==> src/rtl/rom_arb_pkg.sv <==
// rom_port_arbiter shared types and sizing helpers.
// Imported by rr_arb2 and rom_port_arbiter.
package rom_arb_pkg;

  typedef enum logic {
    ST_IDLE,
    ST_WAIT
  } state_e;

  typedef enum logic {
    REQ_FETCH,
    REQ_DATA
  } req_e;

  localparam int CNT_W = 3;

  function automatic int data_w(input int extra);
    return (2 ** extra) * 8;
  endfunction

endpackage

==> src/rtl/rr_arb2.sv <==
// Two-way round-robin pick between fetch and data; win is one-hot {data, fetch}.
// ARB_FIXED_PRIO_EN: fetch always wins a tie and the last input is dropped.
module rr_arb2
  import rom_arb_pkg::*;
(
  input  logic       f_req,
  input  logic       d_req,
`ifndef ARB_FIXED_PRIO_EN
  input  req_e       last,
`endif
  output logic [1:0] win
);

`ifdef ARB_FIXED_PRIO_EN
  always_comb begin
    win = 2'b00;
    unique case (1'b1)
      f_req:            win = 2'b01;
      (d_req & ~f_req): win = 2'b10;
      default:          win = 2'b00;
    endcase
  end
`else
  always_comb begin
    win = 2'b00;
    unique case (1'b1)
      (f_req & d_req):
        win = (last == REQ_DATA) ? 2'b01 : 2'b10;
      (f_req & ~d_req): win = 2'b01;
      (d_req & ~f_req): win = 2'b10;
      default:          win = 2'b00;
    endcase
  end
`endif

endmodule

==> src/rtl/rom_port_arbiter.sv <==
// Shares the genrom read port between fetch and data-load requesters.
// ARB_FIXED_PRIO_EN selects fixed fetch priority instead of round-robin.
module rom_port_arbiter
  import rom_arb_pkg::*;
#(
  parameter int MEM_ADDR    = 3,
  parameter int MEM_EXTRA   = 4,
  parameter int ROM_LATENCY = 1,
  localparam int DW = data_w(MEM_EXTRA)
) (
  input  logic                 clk,
  input  logic                 reset,
  input  logic                 f_req,
  input  logic [MEM_ADDR:0]    f_addr,
  input  logic [MEM_EXTRA-1:0] f_extra,
  output logic                 f_gnt,
  output logic                 f_valid,
  output logic [DW-1:0]        f_data,
  output logic                 f_error,
  input  logic                 d_req,
  input  logic [MEM_ADDR:0]    d_addr,
  input  logic [MEM_EXTRA-1:0] d_extra,
  output logic                 d_gnt,
  output logic                 d_valid,
  output logic [DW-1:0]        d_data,
  output logic                 d_error,
  input  logic                 cfg_we,
  input  logic [MEM_ADDR:0]    cfg_lower,
  input  logic [MEM_ADDR:0]    cfg_upper,
  output logic                 busy,
  output logic [MEM_ADDR:0]    mem_addr,
  output logic [MEM_EXTRA-1:0] mem_extra,
  output logic [MEM_ADDR:0]    mem_lower_bound,
  output logic [MEM_ADDR:0]    mem_upper_bound,
  input  logic [DW-1:0]        mem_data,
  input  logic                 mem_error
);

  state_e           state, state_n;
  logic [CNT_W-1:0] cnt, cnt_n;
  req_e             owner;
  logic             pend;
  logic [MEM_ADDR:0] sh_lo, sh_hi;
  logic [1:0]       win;
  logic             grant, apply, done;

`ifdef ARB_FIXED_PRIO_EN
  rr_arb2 u_arb (
    .f_req (f_req),
    .d_req (d_req),
    .win   (win)
  );
`else
  req_e last;

  rr_arb2 u_arb (
    .f_req (f_req),
    .d_req (d_req),
    .last  (last),
    .win   (win)
  );

  always_ff @(posedge clk or posedge reset) begin
    if (reset)      last <= REQ_DATA;
    else if (grant) last <= win[1] ? REQ_DATA : REQ_FETCH;
  end
`endif

  always_ff @(posedge clk or posedge reset) begin
    if (reset) begin
      state <= ST_IDLE;
      cnt   <= '0;
    end else begin
      state <= state_n;
      cnt   <= cnt_n;
    end
  end

  // A pending bound update always takes the IDLE slot before any grant.
  always_comb begin
    state_n = state;
    cnt_n   = cnt;
    grant   = 1'b0;
    apply   = 1'b0;
    done    = 1'b0;
    unique case (state)
      ST_IDLE: begin
        if (pend) begin
          apply = 1'b1;
        end else if ((f_req | d_req) & ~reset) begin
          grant   = 1'b1;
          cnt_n   = CNT_W'(ROM_LATENCY);
          state_n = ST_WAIT;
        end
      end
      ST_WAIT: begin
        cnt_n = cnt - CNT_W'(1);
        if (cnt == CNT_W'(1)) begin
          done    = 1'b1;
          state_n = ST_IDLE;
        end
      end
      default: ;
    endcase
  end

  assign f_gnt = grant & win[0];
  assign d_gnt = grant & win[1];
  assign busy  = (state != ST_IDLE) | pend;

  always_ff @(posedge clk or posedge reset) begin
    if (reset) begin
      owner           <= REQ_FETCH;
      pend            <= 1'b0;
      sh_lo           <= '0;
      sh_hi           <= '1;
      mem_addr        <= '0;
      mem_extra       <= '0;
      mem_lower_bound <= '0;
      mem_upper_bound <= '1;
      f_valid         <= 1'b0;
      d_valid         <= 1'b0;
      f_data          <= '0;
      d_data          <= '0;
      f_error         <= 1'b0;
      d_error         <= 1'b0;
    end else begin
      f_valid <= done & (owner == REQ_FETCH);
      d_valid <= done & (owner == REQ_DATA);
      if (grant) begin
        owner     <= win[1] ? REQ_DATA : REQ_FETCH;
        mem_addr  <= win[1] ? d_addr : f_addr;
        mem_extra <= win[1] ? d_extra : f_extra;
      end
      if (apply) begin
        mem_lower_bound <= sh_lo;
        mem_upper_bound <= sh_hi;
      end
      // A write landing on the apply cycle stays pending for the next slot.
      if (cfg_we) begin
        sh_lo <= cfg_lower;
        sh_hi <= cfg_upper;
        pend  <= 1'b1;
      end else if (apply) begin
        pend <= 1'b0;
      end
      if (done && owner == REQ_FETCH) begin
        f_data  <= mem_data;
        f_error <= mem_error;
      end
      if (done && owner == REQ_DATA) begin
        d_data  <= mem_data;
        d_error <= mem_error;
      end
    end
  end

endmodule

==> config.mk <==
export PLATFORM = asap7
export DESIGN_NAME = rom_port_arbiter
export DESIGN_NICKNAME = d
export VERILOG_FILES = /design/src/rtl/rom_arb_pkg.sv /design/src/rtl/rr_arb2.sv /design/src/rtl/rom_port_arbiter.sv
export SDC_FILE = /design/constraint.sdc
export NUM_CORES = 1
export LEC_CHECK = 0
export BUFFER_PORTS_ARGS = -buffer_cell BUFx2_ASAP7_75t_R
export CAP_MARGIN = 20
export CORE_MARGIN = 1.5
export CORE_UTILIZATION = 53
export CORNER = TC
export CTS_CLUSTER_SIZE = 20
export DETAILED_ROUTE_END_ITERATION = 12
export PLACE_DENSITY = 0.82
export SYNTH_ARGS = -nofsm -noshare
export SYNTH_HDL_FRONTEND = slang
export SYNTH_SLANG_ARGS = --single-unit
==> constraint.sdc <==
# times in ps, capacitances in fF
create_clock -name clk -period 1460 [get_ports clk]
set_clock_uncertainty 15 [all_clocks]
set_input_delay 146 -clock clk [delete_from_list [all_inputs] [get_ports clk]]
set_output_delay 146 -clock clk [all_outputs]
set_load 1 [all_outputs]
==> results of run 1 <==
-- cell families after synthesis --
logic type	count (synthesis)	share of synthesized area
AO/OA/AOI/OAI	308	0.168
XOR/XNOR	1	0.000855
buffers and inverters	351	0.104
flip-flops	291	0.588
other	1	0.000233
AND/OR/NAND/NOR	296	0.138
-- state kept, by name, summed over array words and instances (netlist names), 3 cells and up --
signal / flops
cnt: 3
mem_addr: 4
mem_upper_bound: 4
mem_extra: 4
d_data: 128
sh_lo: 4
f_data: 128
sh_hi: 4
mem_lower_bound: 4
-- layout by cell type (no fill, tap or decap) --
cell / n
BUFx2: 452
DFFASRHQNx1: 291
TIEHIx1: 291
INVx1: 284
OA21x2: 284
OR2x2: 259
BUFx8: 38
NAND2x1: 25
AO21x1: 11
OA211x2: 9
BUFx4: 5
INVx3: 4
OAI21x1: 4
BUFx6f: 4
AND2x2: 3
OR3x1: 3
OR5x1: 2
AND3x1: 2
BUFx10: 2
BUFx3: 2
INVx2: 1
INVx4: 1
NOR2x1: 1
OR4x1: 1
XNOR2x2: 1
-- layout make-up --
cell class / count / area [sq um] / area share
clock inverters: 2 / 0.146 / 0.000611
multi-input cells: 605 / 57.6 / 0.241
inverters: 288 / 12.7 / 0.0532
clock buffers: 61 / 8.73 / 0.0366
flip-flops and latches: 291 / 110 / 0.462
repair buffers: 442 / 32.5 / 0.136
tie cells: 291 / 12.7 / 0.0533
well taps: 138 / 4.02 / 0.0169
-- power by group through the flow --
stage               logic [uW]  registers [uW]  clock network (uW)
finish                     498             458                 193
global route               524             464                 202
CTS                        501             459                 193
detailed placement         498             464                   0
global placement           492             462                   0
floorplan                  330             462                   0
-- how the worst max path moves through the flow --
stage,slack (ps),cells past startpoint,endpoint
global placement,912,5,d_data[83]
floorplan,79,3,f_gnt
finish,864,5,d_data[67]
detailed placement,906,5,d_data[87]
CTS,895,5,d_gnt
global route,846,5,d_data[84]
-- routing by layer --
layer | vias up | track usage
M6 | 0 | 0
M2 | 7238 | 0.260
M1 | 4868 | -
M5 | 2 | 0.0379
M7 | - | 0
M3 | 1338 | 0.213
M4 | 277 | 0.0669
-- through the flow --
stage	cells	setup WS, ps	util	total power, uW
floorplan	1538	78.5	-	791
global placement	2055	912	0.657	954
detailed placement	2055	906	0.657	962
CTS	2118	895	0.682	1150
global route	2118	846	0.682	1190
finish	2118	864	0.682	1150
-- worst max-delay path, delay by kind of cell (launching register included) --
family,cells,cell delay (ps)
compound gates,1,48
flops,1,91
simple gates,1,56
buf+inv,3,288
==> results by group, run 1 <==
Clocking
  – Clock tree from TritonCTS: done
  – Total clock sinks: 291
  – Total of cells resized after clock tree synthesis: 0
  – Clock buffer count from CTS: 36
  – Count of H-tree levels built during CTS: 2
  – Hold buffer count at cts: 0
  – Root cell of the clock tree: BUFx4
  – Clock slew at reported path FFs: roughly 15 ps
  – Worst-Skew Late Latency: 94 ps
  – Number of buffers inserted by post-CTS setup repair: 0
  – Maximum number of buffers from clock root to sink: 3

Floorplan
  – Count of boundary I/O pins: 437
  – Floorplan die height: 21.8 microns
  – Area of the core region: 350 sq um
  – Die outline area: 476 sq um
  – Initial Utilization: 0.536
  – Cell row count: 69
  – DIE WIDTH: roughly 22 microns

Yosys
  – Sequential element share of the synthesized area: 0.588
  – Cell count after synthesis: 1248
  – Area of the mapped netlist: 188 sq um
  – Library cell with the largest summed area after synthesis: DFFASRHQNx1
  – Number of library cell types mapped by synthesis: 21
  – Fraction of post-synthesis cell area in the top cell type by area: 0.588
  – Fraction of synthesis flops using an asynchronous set or reset pin: 1.00
  – Ys flop type: DFFASRHQNx1
  – Synthesized area per cell: ~0.15 sq um
  – Biggest area contributors in the synthesized netlist: DFFASRHQNx1, OA21x2, OR2x2
  – List of most frequent post-synthesis cells: DFFASRHQNx1, INVx1, OA21x2
  – Synthesized flop and latch total: 291
  – Most frequently used cell type in the post-synthesis netlist: DFFASRHQNx1
  – Number of warnings issued by yosys: 1

Pwr
  – Net switching component of the power: ~350 uW
  – Worst IR Drop VDD: 1.20 mV
  – Power density over the cells: 4810 nW/um^2
  – Leakage: 0.174 uW
  – Internal power of the cells: ~800 uW
  – Relative contribution of the clock network to total power: 0.168
  – Switching part of the total: 0.305
  – Sequential share of power: 0.399
  – Combinational fraction of design power: 0.434

Setup path
  – Startpoint type of the worst setup path: flop
  – Data required time at the worst endpoint: 1519 ps
  – End of the worst register-to-register path: d_data[67]
  – Endpoint type of the worst setup path: flop
  – FF-to-FF path depth: 5
  – CP peak stage delay: 132 ps
  – Crit. Startpoint: state
  – Worst EP arrival: 655 ps
  – Beginning of the worst register-to-register path: state
  – Cell Chain, Critical Path: OR5x1 -> BUFx6f -> INVx3 -> BUFx3 -> OA21x2
  – Critical path fanouts, max: 130
  – CP max stage cell: INVx3
  – Path type of the worst setup path: reg -> reg
  – Setup slack of the worst register-to-register path: 864 ps

STA
  – Shortest clock period the worst path allows after layout: 596 ps
  – Hold Violations, Final: 0
  – Final Max Tran Viols: 0
  – Final total negative setup slack: 0 ps
  – Unrepaired setup endpoints after global routing: false
  – Worst-case headroom to the max-slew limit: 0.0774
  – Least-Margin Pin Slew: 295 ps
  – Highest clock rate: 1.68 GHz
  – Worst hold-check slack: 48.3 ps
  – Final number of setup-violating endpoints: 0
  – Final cycle utilization of the critical path: 0.408

Drt
  – WL M2: 1520 microns
  – Via density per instance: 6.48
  – Starting DRT DRC Count: 230
  – Via count: between 10000 and 15000
  – Routed WL per cell: between 2 and 2.5 microns
  – Detail Route M3 WL: 2060 microns
  – Routed M4 length: between 800 and 900 microns
  – Antenna-violating nets left: 0
  – Count of unresolved DRC violations after routing: 0
  – Total wirelength of the detailed-routed design: ~4700 microns
  – Pre-antenna DRT Iters: 4

Min path
  – Class of the most critical hold timing path: reg -> reg
  – Worst-case hold path end point: owner
  – Cell depth of the worst min-delay path: 1
  – Hold Path Origin: owner

GRT
  – Number of global-route vias before repair: about 12000
  – Global-route usage over all layers: 0.116
  – Largest net degree at the start of global routing: ~130
  – Wire length of the first global-routing pass: between 7000 and 8000 microns
  – GR Overflow Total: 0

Cells and area
  – Fraction of layout instances using a drive strength above 1: 0.538
  – FILL cells: around 1700
  – Count of nets after finishing: 2113
  – Antenna Diode Count: 0
  – Final standard cell area without fillers: 239 sq um
  – Layout Area Growth over Synthesis: 27.3%

Job
  – Max-Cap Viols: 0

Outcome
  – Status: finished clean

Placement
  – Global placer's final weighted congestion: approximately 0.6
  – Detail Placement HPWL: between 3000 and 4000 microns
  – IO Port Bufs: 436
  – Placement Cell Area: 230 sq um
Power figures use the tool's default switching activity.
==> run 2: changes to the inputs <==
- CORE_UTILIZATION: 53 -> 48
- PLACE_DENSITY: 0.82 -> 0.78
- clock period: 1460 -> 540 ps (I/O delays scaled with it)
==> run 2 against run 1 <==
- register-to-register slack lost 730 ps
- non-clock buffer count is 306 higher
- flip-flop and latch count unchanged
- global-route usage up 0.24 points
- via count increased by 12%
==> results by group, run 2 (synthesis results as in run 1) <==
Placement
  – Detail Placement HPWL: 3410 microns
  – Global placer's final weighted congestion: 0.575
  – IO Port Bufs: 436
  – Placement Cell Area: about 230 sq um

Clocking
  – Maximum number of buffers from clock root to sink: 3
  – Worst-Skew Late Latency: around 96 ps
  – Total clock sinks: 291
  – Total of cells resized after clock tree synthesis: 0
  – Clock tree from TritonCTS: done
  – Count of H-tree levels built during CTS: 2
  – Clock buffer count from CTS: 36
  – Clock slew at reported path FFs: 15 ps
  – Root cell of the clock tree: BUFx4

Drt
  – Via density per instance: roughly 6.3
  – Antenna-violating nets left: 0
  – Routed M4 length: 920 microns
  – Pre-antenna DRT Iters: 4
  – Starting DRT DRC Count: 290
  – Total wirelength of the detailed-routed design: ~5200 microns
  – WL M2: between 1500 and 2000 microns
  – Detail Route M3 WL: ~2400 microns
  – Routed WL per cell: 2.14 microns
  – Count of unresolved DRC violations after routing: 0
  – Via count: 15300

GRT
  – GR Overflow Total: 0
  – Wire length of the first global-routing pass: 7840 microns
  – Largest net degree at the start of global routing: 130
  – Number of global-route vias before repair: 14300
  – Global-route usage over all layers: 0.119

Outcome
  – Status: finished clean

Setup path
  – Path type of the worst setup path: reg -> out
  – CP peak stage delay: 96 ps
  – CP max stage cell: OR4x1
  – Cell type with the highest occurrence count on the critical path: INVx1
  – Critical path fanouts, max: 18
  – Cell Chain, Critical Path: INVx1 -> OR4x1 -> OR2x2 -> INVx1 -> BUFx2
  – Startpoint type of the worst setup path: flop
  – Endpoint type of the worst setup path: output port
  – Data required time at the worst endpoint: 471 ps
  – Worst EP arrival: approximately 400 ps

Floorplan
  – Initial Utilization: 0.489
  – Die outline area: 518 sq um
  – Area of the core region: 383 sq um
  – Cell row count: 72
  – DIE WIDTH: approximately 23 microns
  – Floorplan die height: 22.8 microns
  – Count of boundary I/O pins: 437

STA
  – Unrepaired setup endpoints after global routing: false
  – Final cycle utilization of the critical path: 0.871
  – Least-Margin Pin Slew: 291 ps
  – Shortest clock period the worst path allows after layout: between 400 and 500 ps
  – Final Max Tran Viols: 0
  – Final number of setup-violating endpoints: 0
  – Highest clock rate: 2.13 GHz
  – Final total negative setup slack: 0 ps
  – Worst-case headroom to the max-slew limit: 0.0902
  – Hold Violations, Final: 0

Cells and area
  – Leading cell types in the layout, fill and taps excluded: BUFx2, DFFASRHQNx1, TIEHIx1
  – FILL cells: 1686
  – Multi-input gate area: 57.6 sq um
  – Layout Area Growth over Synthesis: 39.4%
  – Count of nets after finishing: 2419
  – Fraction of layout instances using a drive strength above 1: 0.599
  – Final standard cell area without fillers: 261 sq um
  – Antenna Diode Count: 0
  – Post-layout utilization of the core: 0.682
  – Sequential cell area: approximately 110 sq um
  – Most common library cell in the layout ignoring fill and taps: BUFx2
  – Largest registers: d_data (128), f_data (128)

Pwr
  – Leakage: 0.196 uW
  – Worst IR Drop VDD: 3.84 mV
  – Power density over the cells: ~12000 nW/um^2

Min path
  – Class of the most critical hold timing path: in -> async

Job
  – Max-Cap Viols: 0
run 2: cell types whose count changed in the layout (fill, tap and decap cells not counted), sizes merged:
| cell | change |
|---|---|
| INV | -2 |
| BUF | +302 |
run 2: worst paths after layout:
check	from	end	slack (ps)	cells after the start
worst max-delay path	state	d_gnt	70	5
worst min-delay path	reset	state	9	5
worst max register to register	state	d_data[21]	139	4
worst min register to register	owner	owner	50	1
max in group asynchronous	reset	d_data[23]	268	6
min in group clk	d_req	owner	14	4
run 2: where the power goes:
part	switching (uW)	leakage, uW	internal (uW)
Combinational	643	0.130	756
Clock	219	0.0118	307
Sequential	107	0.0538	1130
run 2: timing repair:
item | in CTS | in global routing
endpoints found under the hold margin | 383 | 5
setup buffers | 0 | 0
hold buffers | 304 | 1
run 2: cell type report:
class | count | area share
sequential | 291 | 0.422
multi-input combinational | 605 | 0.220
timing repair buffer | 748 | 0.210
inverter | 288 | 0.0489
tie | 291 | 0.0487
clock buffer | 57 | 0.0339
tap | 144 | 0.0161
run 2: layer usage:
metal | global-route usage | up-vias | part of all wire
M7 | 0 | - | 0
M2 | 0.264 | 8097 | 0.31
M4 | 0.0593 | 265 | 0.18
M5 | 0.0300 | 0 | 0.049
M3 | 0.232 | 1469 | 0.46
M1 | - | 5474 | -
M6 | 0 | 0 | 0
run 2: critical path: cells and delay by family (launching register included):
family | cells | cell delay [ps]
buffers and inverters | 3 | 70
DFF | 1 | 90
and+or+nand+nor | 2 | 144
run 2: stage by stage:
| stage | instances | total power, uW | setup WS, ps | hold slack [ps] |
|---|---|---|---|---|
| finish | 2424 | 3170 | 69.6 | 8.62 |
| global route | 2424 | 3270 | 48.7 | 4.27 |
| CTS | 2423 | 3160 | 68.2 | 4.62 |
| detailed placement | 2062 | 2600 | 174 | 49.6 |
| global placement | 2062 | 2580 | 179 | 47.4 |
| floorplan | 1538 | 2130 | 5.12 | 42.3 |
==> run 3: changes to the inputs <==
- CORE_MARGIN: 1.5 -> unset
- MAX_ROUTING_LAYER: unset -> M5
==> run 3 against run 2 <==
- fmax is 1.1% lower
- sequential power barely moved
- highest routed layer unchanged
- via count shrank 0.80%
- critical endpoint unchanged
==> results by group, run 3 (synthesis results as in run 1) <==
STA
  – Final number of setup-violating endpoints: 0
  – Worst-case headroom to the max-slew limit: 0.291
  – Least-Margin Pin Slew: 227 ps
  – Unrepaired setup endpoints after global routing: false
  – Final cycle utilization of the critical path: 0.880
  – Final Max Tran Viols: 0
  – Highest clock rate: 2.10 GHz
  – Hold Violations, Final: 0
  – Shortest clock period the worst path allows after layout: 475 ps
  – Final total negative setup slack: 0 ps

Outcome
  – Status: finished clean

Clocking
  – Total clock sinks: 291
  – Worst-Skew Late Latency: ~98 ps
  – Total of cells resized after clock tree synthesis: 0
  – Clock slew at reported path FFs: 15 ps
  – Count of H-tree levels built during CTS: 2
  – Clock tree from TritonCTS: done
  – Maximum number of buffers from clock root to sink: 3
  – Clock buffer count from CTS: 36
  – Root cell of the clock tree: BUFx4

Drt
  – Routed WL per cell: 2.03 microns
  – Count of unresolved DRC violations after routing: 0
  – Routed M4 length: slightly below 800 microns
  – Starting DRT DRC Count: roughly 310
  – Pre-antenna DRT Iters: 4
  – Antenna-violating nets left: 0
  – Via count: 15200
  – Via density per instance: roughly 6.2
  – WL M2: between 1500 and 2000 microns
  – Detail Route M3 WL: 2360 microns
  – Highest metal used: M5
  – Total wirelength of the detailed-routed design: 4940 microns

Setup path
  – Data required time at the worst endpoint: 471 ps
  – Worst EP arrival: 406 ps
  – Setup slack of the worst register-to-register path: roughly 100 ps
  – Beginning of the worst register-to-register path: state
  – End of the worst register-to-register path: d_data[59]
  – Startpoint type of the worst setup path: flop
  – Crit. Startpoint: state
  – Path type of the worst setup path: reg -> out
  – Endpoint type of the worst setup path: output port
  – Critical path fanouts, max: 18
  – FF-to-FF path depth: 5

Floorplan
  – Cell row count: 72
  – DIE WIDTH: around 22 microns
  – Area of the core region: 383 sq um
  – Initial Utilization: 0.489
  – Die outline area: 474 sq um
  – Count of boundary I/O pins: about 440
  – Floorplan die height: about 22 microns

Min path
  – Cell depth of the worst min-delay path: 4
  – Class of the most critical hold timing path: in -> reg
  – Worst-case hold path end point: mem_addr[1]
  – Hold Path Origin: d_addr[1]

Cells and area
  – Count of nets after finishing: 2424
  – Layout Area Growth over Synthesis: 39.8%
  – Leading cell types in the layout, fill and taps excluded: BUFx2, DFFASRHQNx1, TIEHIx1
  – Largest registers: d_data (128), f_data (128)
  – Antenna Diode Count: 0
  – Fraction of layout instances using a drive strength above 1: 0.600
  – Most common library cell in the layout ignoring fill and taps: BUFx2

GRT
  – Number of global-route vias before repair: 14300
  – Global-route usage over all layers: 0.164
  – Largest net degree at the start of global routing: 149
  – Wire length of the first global-routing pass: 7690 microns
  – GR Overflow Total: 0

Placement
  – IO Port Bufs: 436
  – Detail Placement HPWL: 3240 microns
  – Global placer's final weighted congestion: 0.620

Pwr
  – Final Power: 3140 uW
  – Worst IR Drop VDD: 3.38 mV
  – Power density over the cells: about 12000 nW/um^2
  – Leakage: about 0.20 uW

Job
  – Max-Cap Viols: 0
==> run 3: per-layer routing <==
metal / vias up / GRT usage
M1: 5486 / -
M2: 8036 / 0.286
M3: 1400 / 0.249
M4: 260 / 0.0531
M5: 0 / 0.0309
M6: 0 / -
M7: - / -
==> run 3: worst max path at each step <==
stage / end / slack [ps] / depth (start not counted)
after floorplan: f_gnt / 5 / 3
after global placement: d_gnt / 178 / 5
after detailed placement: d_gnt / 173 / 5
after CTS: d_gnt / 64 / 5
after global routing: d_gnt / 46 / 5
final: d_gnt / 65 / 5
==> run 3: repair_timing <==
item | 4_1_cts | 5_1_grt
hold buffers | 304 | 1
setup buffers | 0 | 0
endpoints found under the hold margin | 409 | 15
==> run 3: critical path: stages (launching register included) <==
cell	delay [ps]
DFFASRHQNx1	89
INVx1	38
OR4x1	95
OR2x2	49
INVx1	14
BUFx2	21
==> run 3: cell type report <==
cell class,count,area (sq um)
fillers,1720,121
well taps,144,4.20
flip-flops and latches,291,110
inverters,288,12.8
clock inverters,2,0.146
multi-input cells,605,57.6
repair buffers,753,56.1
tie cells,291,12.7
clock buffers,57,8.21
==> run 3: report_power, final <==
part,internal (uW),total (uW),switching [uW]
clock network,281,503,222
registers,1130,1240,106
logic,758,1390,637
==> run 3: per-stage QoR <==
step	instance area [sq um]	utilization	setup slack [ps]	std cells	hold WS (ps)
floorplan	200	-	5.12	1538	42.3
global placement	231	0.602	178	2065	46.9
detailed placement	231	0.602	173	2065	46.8
CTS	261	0.682	64.3	2428	3.20
global route	262	0.684	46.4	2431	3.04
finish	262	0.684	64.5	2431	11.6
